**src/rtl/whiten_stream_pkg.sv**
```systemverilog
// whiten_stream_pkg: BLE whitening defaults and stream FSM encoding
package whiten_stream_pkg;
  localparam int BLE_LFSR_WIDTH = 7;
  localparam logic [6:0] BLE_LFSR_TAPS = 7'b0010000;
  localparam int BLE_SKIP_1M = 40;
  localparam int BLE_SKIP_2M = 48;
  localparam int BLE_MAX_PKT_BITS = 2120;
  typedef enum logic [1:0] {IDLE, PASS, WHITEN} state_t;
endpackage

```
**src/rtl/whiten_stream_lfsr.sv**
```systemverilog
// whiten_lfsr: Galois whitening LFSR with channel seed load and per-bit step
module whiten_lfsr #(
  parameter int WIDTH = 7,
  parameter logic [WIDTH-1:0] TAPS = 7'b0010000,
  parameter int CH_W = 6
)(
  input  logic            clk,
  input  logic            rst,
  input  logic            load,
  input  logic [CH_W-1:0] ch,
  input  logic            step,
  output logic            out_bit
);
  logic [WIDTH-1:0] lfsr_q, lfsr_d, seed, nxt;
  assign seed[0] = 1'b1;
  for (genvar k = 1; k < WIDTH; k++) begin : g_seed
    if (k <= CH_W) begin : g_ch
      assign seed[k] = ch[CH_W-k];
    end else begin : g_zero
      assign seed[k] = 1'b0;
    end
  end
  always_comb begin
    nxt = {lfsr_q[WIDTH-2:0], 1'b0} ^ (TAPS & {WIDTH{lfsr_q[WIDTH-1]}});
    nxt[0] = lfsr_q[WIDTH-1];
    lfsr_d = load ? seed : step ? nxt : lfsr_q;
  end
  always_ff @(posedge clk or posedge rst)
    if (rst) lfsr_q <= WIDTH'(1);
    else lfsr_q <= lfsr_d;
  assign out_bit = lfsr_q[WIDTH-1];
endmodule

```
**src/rtl/whiten_stream.sv**
```systemverilog
// whiten_stream: serial packet whitener with unwhitened header skip, 1-cycle latency
module whiten_stream
  import whiten_stream_pkg::*;
#(
  parameter int CHANNEL_NUMBER_BIT_WIDTH = 6,
  parameter int LFSR_WIDTH = BLE_LFSR_WIDTH,
  parameter logic [LFSR_WIDTH-1:0] LFSR_TAPS = BLE_LFSR_TAPS,
  parameter int SKIP_WIDTH = 7,
  parameter int MAX_PKT_BITS = BLE_MAX_PKT_BITS
)(
  input  logic                                clk,
  input  logic                                rst,
  input  logic [CHANNEL_NUMBER_BIT_WIDTH-1:0] channel_number,
  input  logic                                channel_number_load,
  input  logic [SKIP_WIDTH-1:0]               skip_len,
  input  logic                                whiten_en,
  input  logic                                data_in,
  input  logic                                data_in_valid,
  input  logic                                data_in_valid_last,
  output logic                                data_out,
  output logic                                data_out_valid,
  output logic                                data_out_valid_last,
  output logic                                err_overflow,
  output logic                                cfg_err
);
  localparam int CW = $clog2(MAX_PKT_BITS + 1);
  localparam int XW = CW > SKIP_WIDTH ? CW : SKIP_WIDTH;
  state_t state_q, state_d;
  logic [CW-1:0] count_q, count_d, count_inc;
  logic [SKIP_WIDTH-1:0] skip_q, skip_d, cur_skip;
  logic en_q, en_d, cur_en, idle, whiten, ovf;
  logic dout_q, dout_d, vout_q, vout_d, lout_q, lout_d, ovf_q, cfg_q, cfg_d;
  logic lfsr_bit, lfsr_load;
  always_comb begin
    idle = state_q == IDLE;
    cur_skip = idle ? skip_len : skip_q;
    cur_en = idle ? whiten_en : en_q;
    count_inc = idle ? CW'(1) : (count_q == CW'(MAX_PKT_BITS)) ? count_q : count_q + CW'(1);
    whiten = data_in_valid && (state_q == WHITEN || (idle && whiten_en && skip_len == '0));
    // count_inc includes the current bit, so the overrun fires on the MAX_PKT_BITS-th bit
    ovf = data_in_valid && !data_in_valid_last && count_inc == CW'(MAX_PKT_BITS);
    lfsr_load = channel_number_load && idle && !data_in_valid;
    cfg_d = channel_number_load && !lfsr_load;
    state_d = state_q;
    count_d = count_q;
    skip_d = skip_q;
    en_d = en_q;
    if (data_in_valid) begin
      count_d = count_inc;
      skip_d = cur_skip;
      en_d = cur_en;
      state_d = (cur_en && XW'(count_inc) >= XW'(cur_skip)) ? WHITEN : PASS;
      if (data_in_valid_last || ovf) begin
        state_d = IDLE;
        count_d = '0;
      end
    end
    dout_d = data_in_valid & (data_in ^ (whiten & lfsr_bit));
    vout_d = data_in_valid;
    lout_d = data_in_valid & data_in_valid_last;
  end
  always_ff @(posedge clk or posedge rst)
    if (rst) begin
      state_q <= IDLE;
      count_q <= '0;
      skip_q <= '0;
      en_q <= 1'b0;
      dout_q <= 1'b0;
      vout_q <= 1'b0;
      lout_q <= 1'b0;
      ovf_q <= 1'b0;
      cfg_q <= 1'b0;
    end else begin
      state_q <= state_d;
      count_q <= count_d;
      skip_q <= skip_d;
      en_q <= en_d;
      dout_q <= dout_d;
      vout_q <= vout_d;
      lout_q <= lout_d;
      ovf_q <= ovf;
      cfg_q <= cfg_d;
    end
  whiten_lfsr #(
    .WIDTH(LFSR_WIDTH),
    .TAPS(LFSR_TAPS),
    .CH_W(CHANNEL_NUMBER_BIT_WIDTH)
  ) u_lfsr (
    .clk(clk),
    .rst(rst),
    .load(lfsr_load),
    .ch(channel_number),
    .step(whiten),
    .out_bit(lfsr_bit)
  );
  assign data_out = dout_q;
  assign data_out_valid = vout_q;
  assign data_out_valid_last = lout_q;
  assign err_overflow = ovf_q;
  assign cfg_err = cfg_q;
endmodule

```
**config.mk**
```make
export PLATFORM = asap7
export DESIGN_NAME = whiten_stream
export DESIGN_NICKNAME = d
export VERILOG_FILES = /design/src/rtl/whiten_stream_pkg.sv /design/src/rtl/whiten_stream_lfsr.sv /design/src/rtl/whiten_stream.sv
export SDC_FILE = /design/constraint.sdc
export NUM_CORES = 1
export LEC_CHECK = 0
export BUFFER_PORTS_ARGS = -buffer_cell BUFx4_ASAP7_75t_R
export CAP_MARGIN = 25
export CORE_MARGIN = 1.5
export CORE_UTILIZATION = 45
export CORNER = BC
export DETAILED_ROUTE_END_ITERATION = 8
export MAX_ROUTING_LAYER = M5
export PLACE_DENSITY_LB_ADDON = 0.1
export SLEW_MARGIN = 30
export SYNTH_ARGS = -nofsm -noshare
export SYNTH_HDL_FRONTEND = slang
export SYNTH_SLANG_ARGS = --single-unit
```
**constraint.sdc**
```tcl
# times in ps, capacitances in fF
create_clock -name clk -period 598 [get_ports clk]
set_clock_uncertainty 15 [all_clocks]
set_input_delay 29.9 -clock clk [delete_from_list [all_inputs] [get_ports clk]]
set_output_delay 29.9 -clock clk [all_outputs]
set_load 0.5 [all_outputs]
```
==> results of run 1 <==
[routing by layer]
metal	global-route usage	up-vias	share of wire
M7	-	-	0
M6	-	0	0
M3	0.117	112	0.48
M5	0.0153	0	0.028
M1	-	876	-
M4	0.0158	16	0.081
M2	0.131	1259	0.41
[cell families (layout without fill, tap and decap cells)]
kind of cell,Yosys count,in the layout,synth area share
simple gates,70,70,0.215
flops,34,34,0.429
buf+inv,40,83,0.0704
xor+xnor,7,7,0.0374
compound gates,65,65,0.242
other cells,1,34,0.00146
fa+ha+maj,1,1,0.00437
[flip-flops by register name, indices dropped and copies added, names as in the netlist, 2 cells and up]
| register | flops |
|---|---|
| u_lfsr.lfsr_q | 7 |
| state_q | 2 |
| skip_q | 7 |
| count_q | 12 |
[cell usage in the layout (no fill, tap or decap), types with 3 or more instances in the layout]
cell type,n
OR5x1,4
NAND2x1,23
AND2x2,8
BUFx2,25
TIEHIx1,34
AND3x1,6
XNOR2x2,5
AO21x1,17
AO32x1,9
BUFx4,24
NOR2x1,6
DFFASRHQNx1,34
AOI21x1,5
INVx1,30
OR4x1,3
OA211x2,6
OAI21x1,8
AND4x1,4
OA21x2,12
OR3x1,11
[report_power, final]
group / total [uW] / switching (uW) / internal, uW
clock: 61.6 / 29.5 / 32.1
combinational: 72.2 / 32.7 / 39.4
sequential: 91.2 / 11.4 / 79.8
[tightest hold or removal path, delay by kind of cell]
family,cells,cell delay (ps)
buffers and inverters,2,28
AO/OA/AOI/OAI,2,12
[area by class of cell]
cell class,instances,area (um2),area share
Tie cell,34,1.49,0.0398
Tap cell,58,1.69,0.0453
Timing Repair Buffer,45,4.13,0.111
Inverter,30,1.31,0.0351
Multi-Input combinational cell,143,15.0,0.401
Clock buffer,8,0.846,0.0226
Sequential cell,34,12.9,0.345
[worst min-delay path by stage]
| stage | slack [ps] | depth (start not counted) | endpoint |
|---|---|---|---|
| 6_report | 3 | 4 | data_out |
| 5_1_grt | 1 | 3 | skip_q[4] |
| 4_1_cts | 3 | 4 | data_out |
| 3_5_place_dp | 26 | 1 | skip_q[5] |
| 3_3_place_gp | 26 | 1 | skip_q[5] |
| 2_1_floorplan | 5 | 0 | data_out_valid |
[repair_timing]
item	4_1_cts	5_1_grt
setup endpoints to repair	0	0
hold buffers	18	1
endpoints found under the hold margin	19	9
setup buffers	0	0
[per-stage QoR]
step | power, uW | cells | worst slack (ps) | cell area, um2
6_report | 225 | 352 | 305 | 37.3
4_1_cts | 225 | 349 | 306 | 37.0
3_5_place_dp | 162 | 323 | 310 | 34.8
5_1_grt | 233 | 352 | 298 | 37.3
2_1_floorplan | 151 | 251 | 330 | 31.5
3_3_place_gp | 162 | 323 | 313 | 34.8
==> results.yml, run 1 <==
layout:
  areaGrowthSynthToFinish_pct: 24.3
  layout-drive-gt1-share: 0.313
  nFillCells: 365
  n_antenna_cell: 0
  final_core_util: 0.585
  final_nets: 313
power:
  vdd_ir_drop_max_mv: 1.35
  p_leak_uw: 0.0178
  p_per_area_nw_per_um2: 6030
setup_path:
  end_kind: "register"
  r2r_cells: 7
  arrival_ps: 304
  worstSetupStartpoint: "count_q[1]"
  cp_top_family: "simple AND/OR/NAND/NOR gates"
  crit_chain: "OR5x1, OR3x1, AND2x4, AND5x1, AO21x2, OR5x1, OAI21x1"
  slowest_stage: "DFFASRHQNx1"
  start_kind: "register"
  cp_common_cell: "OR5x1"
  setup.worst_path.end: "count_q[8]"
  r2r_slack_ps: 305
  crit_fanout: 9
  slowest_delay_ps: 61
  cp.required_ps: 609
  timing.rr.start: "count_q[1]"
  r2r-end: "count_q[8]"
  crit_cells: 7
  cp_num_buf_inv: 0
  crit_type: "register to register"
yosys:
  synth_area_leader_cell: "DFFASRHQNx1"
  synth_area_um2: 30.0
  synth-main-ff-cell: "DFFASRHQNx1"
  syn_area_per_cell_um2: 0.138
  yosysMostFrequentCell: "DFFASRHQNx1"
  synth_common_cells: "34 x DFFASRHQNx1, 30 x INVx1, 23 x NAND2x1, 17 x AO21x1, 12 x OA21x2"
  synth_top_area_frac: 0.429
  synth.distinct_cells: 30
  synthTopCellsByArea: "DFFASRHQNx1 43%, NAND2x1 6.7%, AO21x1 5.0%, INVx1 4.4%, OA21x2 4.1%"
  yosys_warnings: 1
  ys_seq_area_frac: 0.429
  async_reset_ff_frac: 1.00
  synth-seq-cells: 34
  syn_inst: 218
sta:
  fin_crit_ps: 293
  grt_setup_unrepaired: "false"
  whs_ps: 2.72
  fin_crit_sh: 0.490
  hold_viol: 0
  fmax_mhz: 3410
  slew_violations: 0
  slew_headroom: 0.574
  finalSetupViolCount: 0
  worstMarginPinSlew_ps: 136
  tns_ps: 0
floorplanning:
  dieWidth_um: 11.2
  die_area_um2: 125
  io_pins: 25
  num_rows: 29
  core-area_um2: 63.8
  die_h_um: 11.2
  start_util: 0.470
clocking:
  cts_tree: "built"
  h-tree-depth: 2
  cts_sinks: 34
  cts_resized: 0
  clockRootBuffer: "BUFx2"
  cts_buffer_depth: 2
  clock_latency_ps: 38
  clkTransAtPathRegs_ps: 24
  cts_buffers: 5
global_routing:
  grt_start_max_net_pins: 35
  grt_overflow_total: 0
  grt_usage: 0.0750
  grt_pass1_wl_um: 935
  first_global_vias: 2058
place:
  hpwl_um: 413
  io_buffer_count: 24
  routabilityCongestion: 0.550
detailed_routing:
  wl_m4_um: 46
  drt-total-wl_um: 570
  m2_length_um: 232
  vias: 2263
  vias_per_cell: 6.43
  wl_per_cell_um: 1.62
  first_iter_violations: 47
  firstDrtPassIters: 4
  routed-wl-m3_um: 274
  drtAntennaViolNets: 0
  drc: 0
flow_run:
  maxCapViolCount: 0
min_path:
  worst_hold_path_type: "input port to register"
  hp-start: "data_in"
run_status:
  status: "completed"
Note: power is estimated with default switching activity, not from simulation.
==> inputs of run 2 (changes only) <==
--- a/config.mk
+++ b/config.mk
@@ -5,6 +5,7 @@
 export SDC_FILE = /design/constraint.sdc
 export NUM_CORES = 1
 export LEC_CHECK = 0
+export ABC_AREA = 1
 export BUFFER_PORTS_ARGS = -buffer_cell BUFx4_ASAP7_75t_R
 export CAP_MARGIN = 25
 export CORE_MARGIN = 1.5
==> constraint.sdc (replaced) <==
# times in ps, capacitances in fF
create_clock -name clk -period 305 [get_ports clk]
set_clock_uncertainty 15 [all_clocks]
set_input_delay 15.25 -clock clk [delete_from_list [all_inputs] [get_ports clk]]
set_output_delay 15.25 -clock clk [all_outputs]
set_load 0.5 [all_outputs]
==> run 2 against run 1 <==
The flow now finishes with violations (hold timing). Sequential power increased by 89%. Clock power is 59% higher. Sequential share of layout area decreased by 4.8 points. Combinational power up 110%. Die area rose by 13%. Critical path depth rose by 5. Flip-flop and latch count unchanged. Total power grew 87%. Fmax up 3.7%. Critical path type unchanged. Non-clock buffer count rose by 12. Wire length up 20%. Utilization fell by 1.8 points.
==> results.yml, run 2 <==
global_routing:
  grt_start_max_net_pins: 27
  grt_pass1_wl_mm: 1.15
  grt_usage: 0.0837
  grt_overflow_total: 0
  first_global_vias: 2385
setup_path:
  arrival_ps: 293
  r2r-end: "count_q[8]"
  cp_common_cell: "NOR2x1"
  r2r_cells: 12
  slowest_delay_ps: 61
  timing.rr.start: "count_q[1]"
  cp.required_ps: 315
  slowest_stage: "DFFASRHQNx1"
  r2r_slack_ps: 22
  end_kind: "register"
  start_kind: "register"
  crit_chain: "NOR2x2, NAND2x2, NOR2x2, NOR2x1, NAND2x1, NOR2x1, NAND2x1, NOR2x1, NAND2x2, OAI21x1, BUFx3, OAI22x1"
  crit_type: "register to register"
  crit_fanout: 7
floorplanning:
  die_h_um: 11.9
  die_area_um2: 141
  core-area_um2: 76.5
  dieWidth_um: 11.9
  start_util: 0.465
  num_rows: 32
  io_pins: 25
layout:
  largest_register_ffs: 12
  max_flop_register: "count_q"
  nFillCells: 448
  layout_commonest_cell: "NOR2x1"
  seqCellArea_um2: 12.9
  layout-drive-gt1-share: 0.298
  final_cell_mix: "38 x NOR2x1, 34 x DFFASRHQNx1, 34 x TIEHIx1, 33 x INVx1, 27 x BUFx2"
  multi_input_area_um2: 19.9
  final_nets: 372
  n_antenna_cell: 0
  reg_top3: "count_q (12), skip_q (7), u_lfsr.lfsr_q (7)"
  areaGrowthSynthToFinish_pct: 21.9
detailed_routing:
  wl_per_cell_um: 1.64
  m2_length_um: 286
  firstDrtPassIters: 2
  wl_m4_um: 39
  first_iter_violations: 61
  vias_per_cell: 5.99
  routed-wl-m3_um: 327
  drc: 0
  drtAntennaViolNets: 0
  drt-total-wl_um: 683
  vias: 2491
run_status:
  violations: "hold timing"
  status: "finished, violations left"
yosys:
  synth-seq-cells: 34
  syn_area_per_cell_um2: 0.133
  synth_top_area_frac: 0.362
  synth-main-ff-cell: "DFFASRHQNx1"
  yosysMostFrequentCell: "NOR2x1"
  synth_area_um2: 35.6
  synth.distinct_cells: 30
  synthTopCellsByArea: "DFFASRHQNx1 36%, NOR2x1 9.3%, NAND2x1 6.1%, OAI21x1 5.9%, AO21x1 5.2%"
  syn_inst: 267
  synth_area_leader_cell: "DFFASRHQNx1"
  ys_seq_area_frac: 0.362
  synth_common_cells: "38 x NOR2x1, 34 x DFFASRHQNx1, 33 x INVx1, 25 x NAND2x1, 21 x AO21x1"
  async_reset_ff_frac: 1.00
  yosys_warnings: 1
place:
  routabilityCongestion: 0.567
  hpwl_um: 524
  place_ws_ps: 27.2
  io_buffer_count: 24
sta:
  tns_ps: 0
  fmax_mhz: 3540
  whs_ps: -0.640
  grt_setup_unrepaired: "false"
  slew_violations: 0
  hold_viol: 4
  fin_crit_ps: 283
  slew_headroom: 0.668
  fin_crit_sh: 0.927
  worst_slack_ps: 22.2
  finalSetupViolCount: 0
  worstMarginPinSlew_ps: 106
clocking:
  cts_resized: 0
  clockRootBuffer: "BUFx2"
  cts_buffer_depth: 2
  clock_latency_ps: 39
  clkTransAtPathRegs_ps: 25
  h-tree-depth: 2
  cts_sinks: 34
  cts_buffers: 5
  cts_tree: "built"
flow_run:
  maxCapViolCount: 0
min_path:
  worst_hold_path_type: "input port to async pin"
power:
  p_per_area_nw_per_um2: 9710
  vdd_ir_drop_max_mv: 2.31
  p_leak_uw: 0.0211
  total_power_uw: 421
-- run 2: changes by cell type after synthesis, moves of 6 or more --
| cell | delta |
|---|---|
| AO32x1 | -9 |
| AOI21x1 | +9 |
| NAND3x1 | +6 |
| NOR2x1 | +32 |
| NOR2x2 | +6 |
| NOR3x1 | +7 |
| OA211x2 | -6 |
| OAI21x1 | +10 |
| OAI22x1 | +9 |
| OR3x1 | -11 |
-- run 2: stage by stage --
step,util,hold WS [ps],cells,instance area [um2]
2_1_floorplan,-,-9.72,300,37.0
3_3_place_gp,0.538,20.4,387,41.2
3_5_place_dp,0.538,20.6,387,41.2
4_1_cts,0.567,0.138,416,43.4
5_1_grt,0.567,0.657,416,43.4
6_report,0.567,-0.640,416,43.4
-- run 2: what timing repair did --
item / 4_1_cts / 5_1_grt
endpoints found under the hold margin: 29 / 0
setup buffers: 0 / 0
hold buffers: 22 / 0
-- run 2: where the power goes --
part           total, uW  switching, uW  internal [uW]
registers            172           17.4            155
clock network       98.2           59.6           38.7
logic                151           75.2           75.5
-- run 2: worst max-delay path: cells and delay by family, from the launching register on --
family          cells  cell delay [ps]
compound gates      2               20
flops               1               61
simple gates        9              146
buf+inv             1               24
-- run 2: how the worst max path moves through the flow --
stage	start	endpoint	slack, ps	cells after the start
2_1_floorplan	count_q[0]	state_q[0]	34	12
6_report	count_q[1]	count_q[8]	22	12
3_3_place_gp	count_q[1]	count_q[4]	30	12
3_5_place_dp	count_q[1]	count_q[8]	27	12
4_1_cts	count_q[1]	count_q[9]	23	12
5_1_grt	count_q[1]	count_q[7]	10	12
-- run 2: cells by family (layout without fill, tap and decap cells) --
logic type                count (synthesis)  in the layout  synth area share
and+or+nand+nor                         107            107             0.314
buffers and inverters                    47             99            0.0786
other                                     1             34           0.00123
AOI/OAI and AO/OA                        77             77             0.240
DFF                                      34             34             0.362
xor gates and xnor gates                  1              1           0.00450
-- run 2: layout make-up --
cell class              instances  share of cell area
multi-input cells             185               0.458
flip-flops and latches         34               0.297
repair buffers                 57               0.116
well taps                      64              0.0430
inverters                      35              0.0380
tie cells                      34              0.0343
clock buffers                   6              0.0124
clock inverters                 1             0.00168
-- run 2: layer usage --
layer,share of wire,global-route usage,vias up
M4,0.057,0.0167,22
M3,0.48,0.123,84
M6,0,-,0
M1,-,-,998
M7,0,-,-
M5,0.044,0.0231,0
M2,0.42,0.152,1387
==> inputs of run 3 (changes only) <==
--- a/config.mk
+++ b/config.mk
@@ -8,8 +8,10 @@
 export ABC_AREA = 1
 export BUFFER_PORTS_ARGS = -buffer_cell BUFx4_ASAP7_75t_R
 export CAP_MARGIN = 25
-export CORE_MARGIN = 1.5
-export CORE_UTILIZATION = 45
+export CELL_PAD_IN_SITES_DETAIL_PLACEMENT = 0
+export CELL_PAD_IN_SITES_GLOBAL_PLACEMENT = 2
+export CORE_MARGIN = 0.75
+export CORE_UTILIZATION = 40
 export CORNER = BC
 export DETAILED_ROUTE_END_ITERATION = 8
 export MAX_ROUTING_LAYER = M5
==> run 3 against run 2 <==
The run still ends with hold timing unresolved. Via count up 0.40%. Clock-buffer cell count up 2. Sequential power about the same. Non-clock buffer count down 1. Register-to-register slack better by 4 ps. Clock power up 22%. Flip-flop and latch count unchanged. First-iteration DRC count down 36%. Critical endpoint is now state_q[1]. Largest power group unchanged. Highest routed layer unchanged.
==> results.yml, run 3 (synthesis results as in run 2) <==
detailed_routing:
  wl_per_cell_um: 1.60
  drtAntennaViolNets: 0
  first_iter_violations: 39
  firstDrtPassIters: 2
  vias_per_cell: 5.95
  vias: 2501
  drc: 0
  drt-total-wl_um: 670
clocking:
  cts_setup_buffers: 0
  clkTransAtPathRegs_ps: 25
  cts_tree: "built"
  clock_latency_ps: 38
  h-tree-depth: 2
  cts_buffers: 5
  cts_buffer_depth: 2
  ctsHoldBuffers: 18
  clockRootBuffer: "BUFx2"
  cts_sinks: 34
  cts_resized: 0
layout:
  reg_top3: "count_q (12), skip_q (7), u_lfsr.lfsr_q (7)"
  layout-drive-gt1-share: 0.298
  layout_commonest_cell: "NOR2x1"
  final_nets: 371
  max_flop_register: "count_q"
  areaGrowthSynthToFinish_pct: 22.7
  final_cell_mix: "38 x NOR2x1, 34 x DFFASRHQNx1, 34 x TIEHIx1, 33 x INVx1, 26 x BUFx2"
  n_antenna_cell: 0
  nFillCells: 486
  largest_register_ffs: 12
power:
  p_leak_uw: 0.0214
  vdd_ir_drop_max_mv: 2.50
  p_per_area_nw_per_um2: 10100
sta:
  grt_setup_unrepaired: "false"
  hold_viol: 4
  fin_crit_sh: 0.915
  fmax_mhz: 3580
  fin_crit_ps: 279
  tns_ps: 0
  slew_violations: 0
  worstMarginPinSlew_ps: 144
  finalSetupViolCount: 0
  whs_ps: -1.29
  slew_headroom: 0.551
place:
  hpwl_um: 514
  io_buffer_count: 24
  routabilityCongestion: 0.576
floorplanning:
  core-area_um2: 86.3
  die_area_um2: 120
  num_rows: 34
  io_pins: 25
  die_h_um: 10.9
  dieWidth_um: 10.9
  start_util: 0.413
min_path:
  worst_hold_path_type: "input port to async pin"
setup_path:
  crit_fanout: 7
  crit_chain: "NOR2x2, NAND2x2, NOR2x2, NOR2x1, NAND2x1, NOR2x1, NAND2x1, NOR2x1, NAND2x2, OAI21x1, BUFx3, OAI21x1"
  crit_type: "register to register"
  r2r_slack_ps: 26
  cp_common_cell: "NOR2x1"
  slowest_delay_ps: 61
  end_kind: "register"
  cp_top_family: "simple AND/OR/NAND/NOR gates"
  slowest_stage: "DFFASRHQNx1"
  arrival_ps: 288
  cp_num_buf_inv: 1
  start_kind: "register"
  cp.required_ps: 314
global_routing:
  grt_overflow_total: 0
  grt_start_max_net_pins: 27
  first_global_vias: 2443
  grt_pass1_wl_mm: 1.14
  grt_usage: 0.0950
flow_run:
  maxCapViolCount: 0
run_status:
  status: "finished, violations left"
  violations: "hold timing"
run 3: cell types whose count changed in the layout (fill, tap and decap cells not counted):
| cell | before | now |
|---|---|---|
| BUFx12 | 0 | 1 |
| BUFx2 | 27 | 26 |
| BUFx3 | 11 | 12 |
| INVx3 | 1 | 0 |
run 3: per-stage QoR:
| stage | cells | area, um2 | worst slack, ps | util | total power, uW |
|---|---|---|---|---|---|
| final | 420 | 43.7 | 25.9 | 0.506 | 443 |
| after global routing | 420 | 43.7 | 14.1 | 0.506 | 460 |
| after global placement | 392 | 41.4 | 30.3 | 0.480 | 321 |
| after floorplan | 300 | 37.0 | 33.7 | - | 297 |
| after CTS | 418 | 43.5 | 26.0 | 0.505 | 444 |
| after detailed placement | 392 | 41.4 | 28.5 | 0.480 | 321 |
run 3: area by class of cell:
type,instances,area (um2),share of cell area
tie cells,34,1.49,0.0340
flip-flops and latches,34,12.9,0.295
well taps,68,1.98,0.0454
multi-input cells,185,19.9,0.455
repair buffers,56,4.96,0.113
inverters,35,1.65,0.0377
clock buffers,8,0.846,0.0194
run 3: worst paths after layout:
check,cells past startpoint,to,start
worst max-delay path,12,state_q[1],count_q[1]
worst min-delay path,2,count_q[10],rst
worst max register to register,12,state_q[1],count_q[1]
worst min register to register,1,count_q[8],count_q[8]
max in group asynchronous,3,u_lfsr.lfsr_q[5],rst
min in group clk,3,skip_q[3],skip_len[3]
run 3: routing by layer:
layer  track usage  up-vias  wire, um
M1               -      997         -
M2           0.176     1391       290
M3           0.146       98       328
M4          0.0170       15        39
M5          0.0149        0        12
M6               -        0         0
M7               -        -         0
run 3: report_power, final:
part           switching, uW  internal, uW  leakage (uW)
Sequential              16.9           155       0.00375
Combinational           75.2          74.9        0.0170
Clock                   57.5          63.0      0.000641
Total                    150           293        0.0214
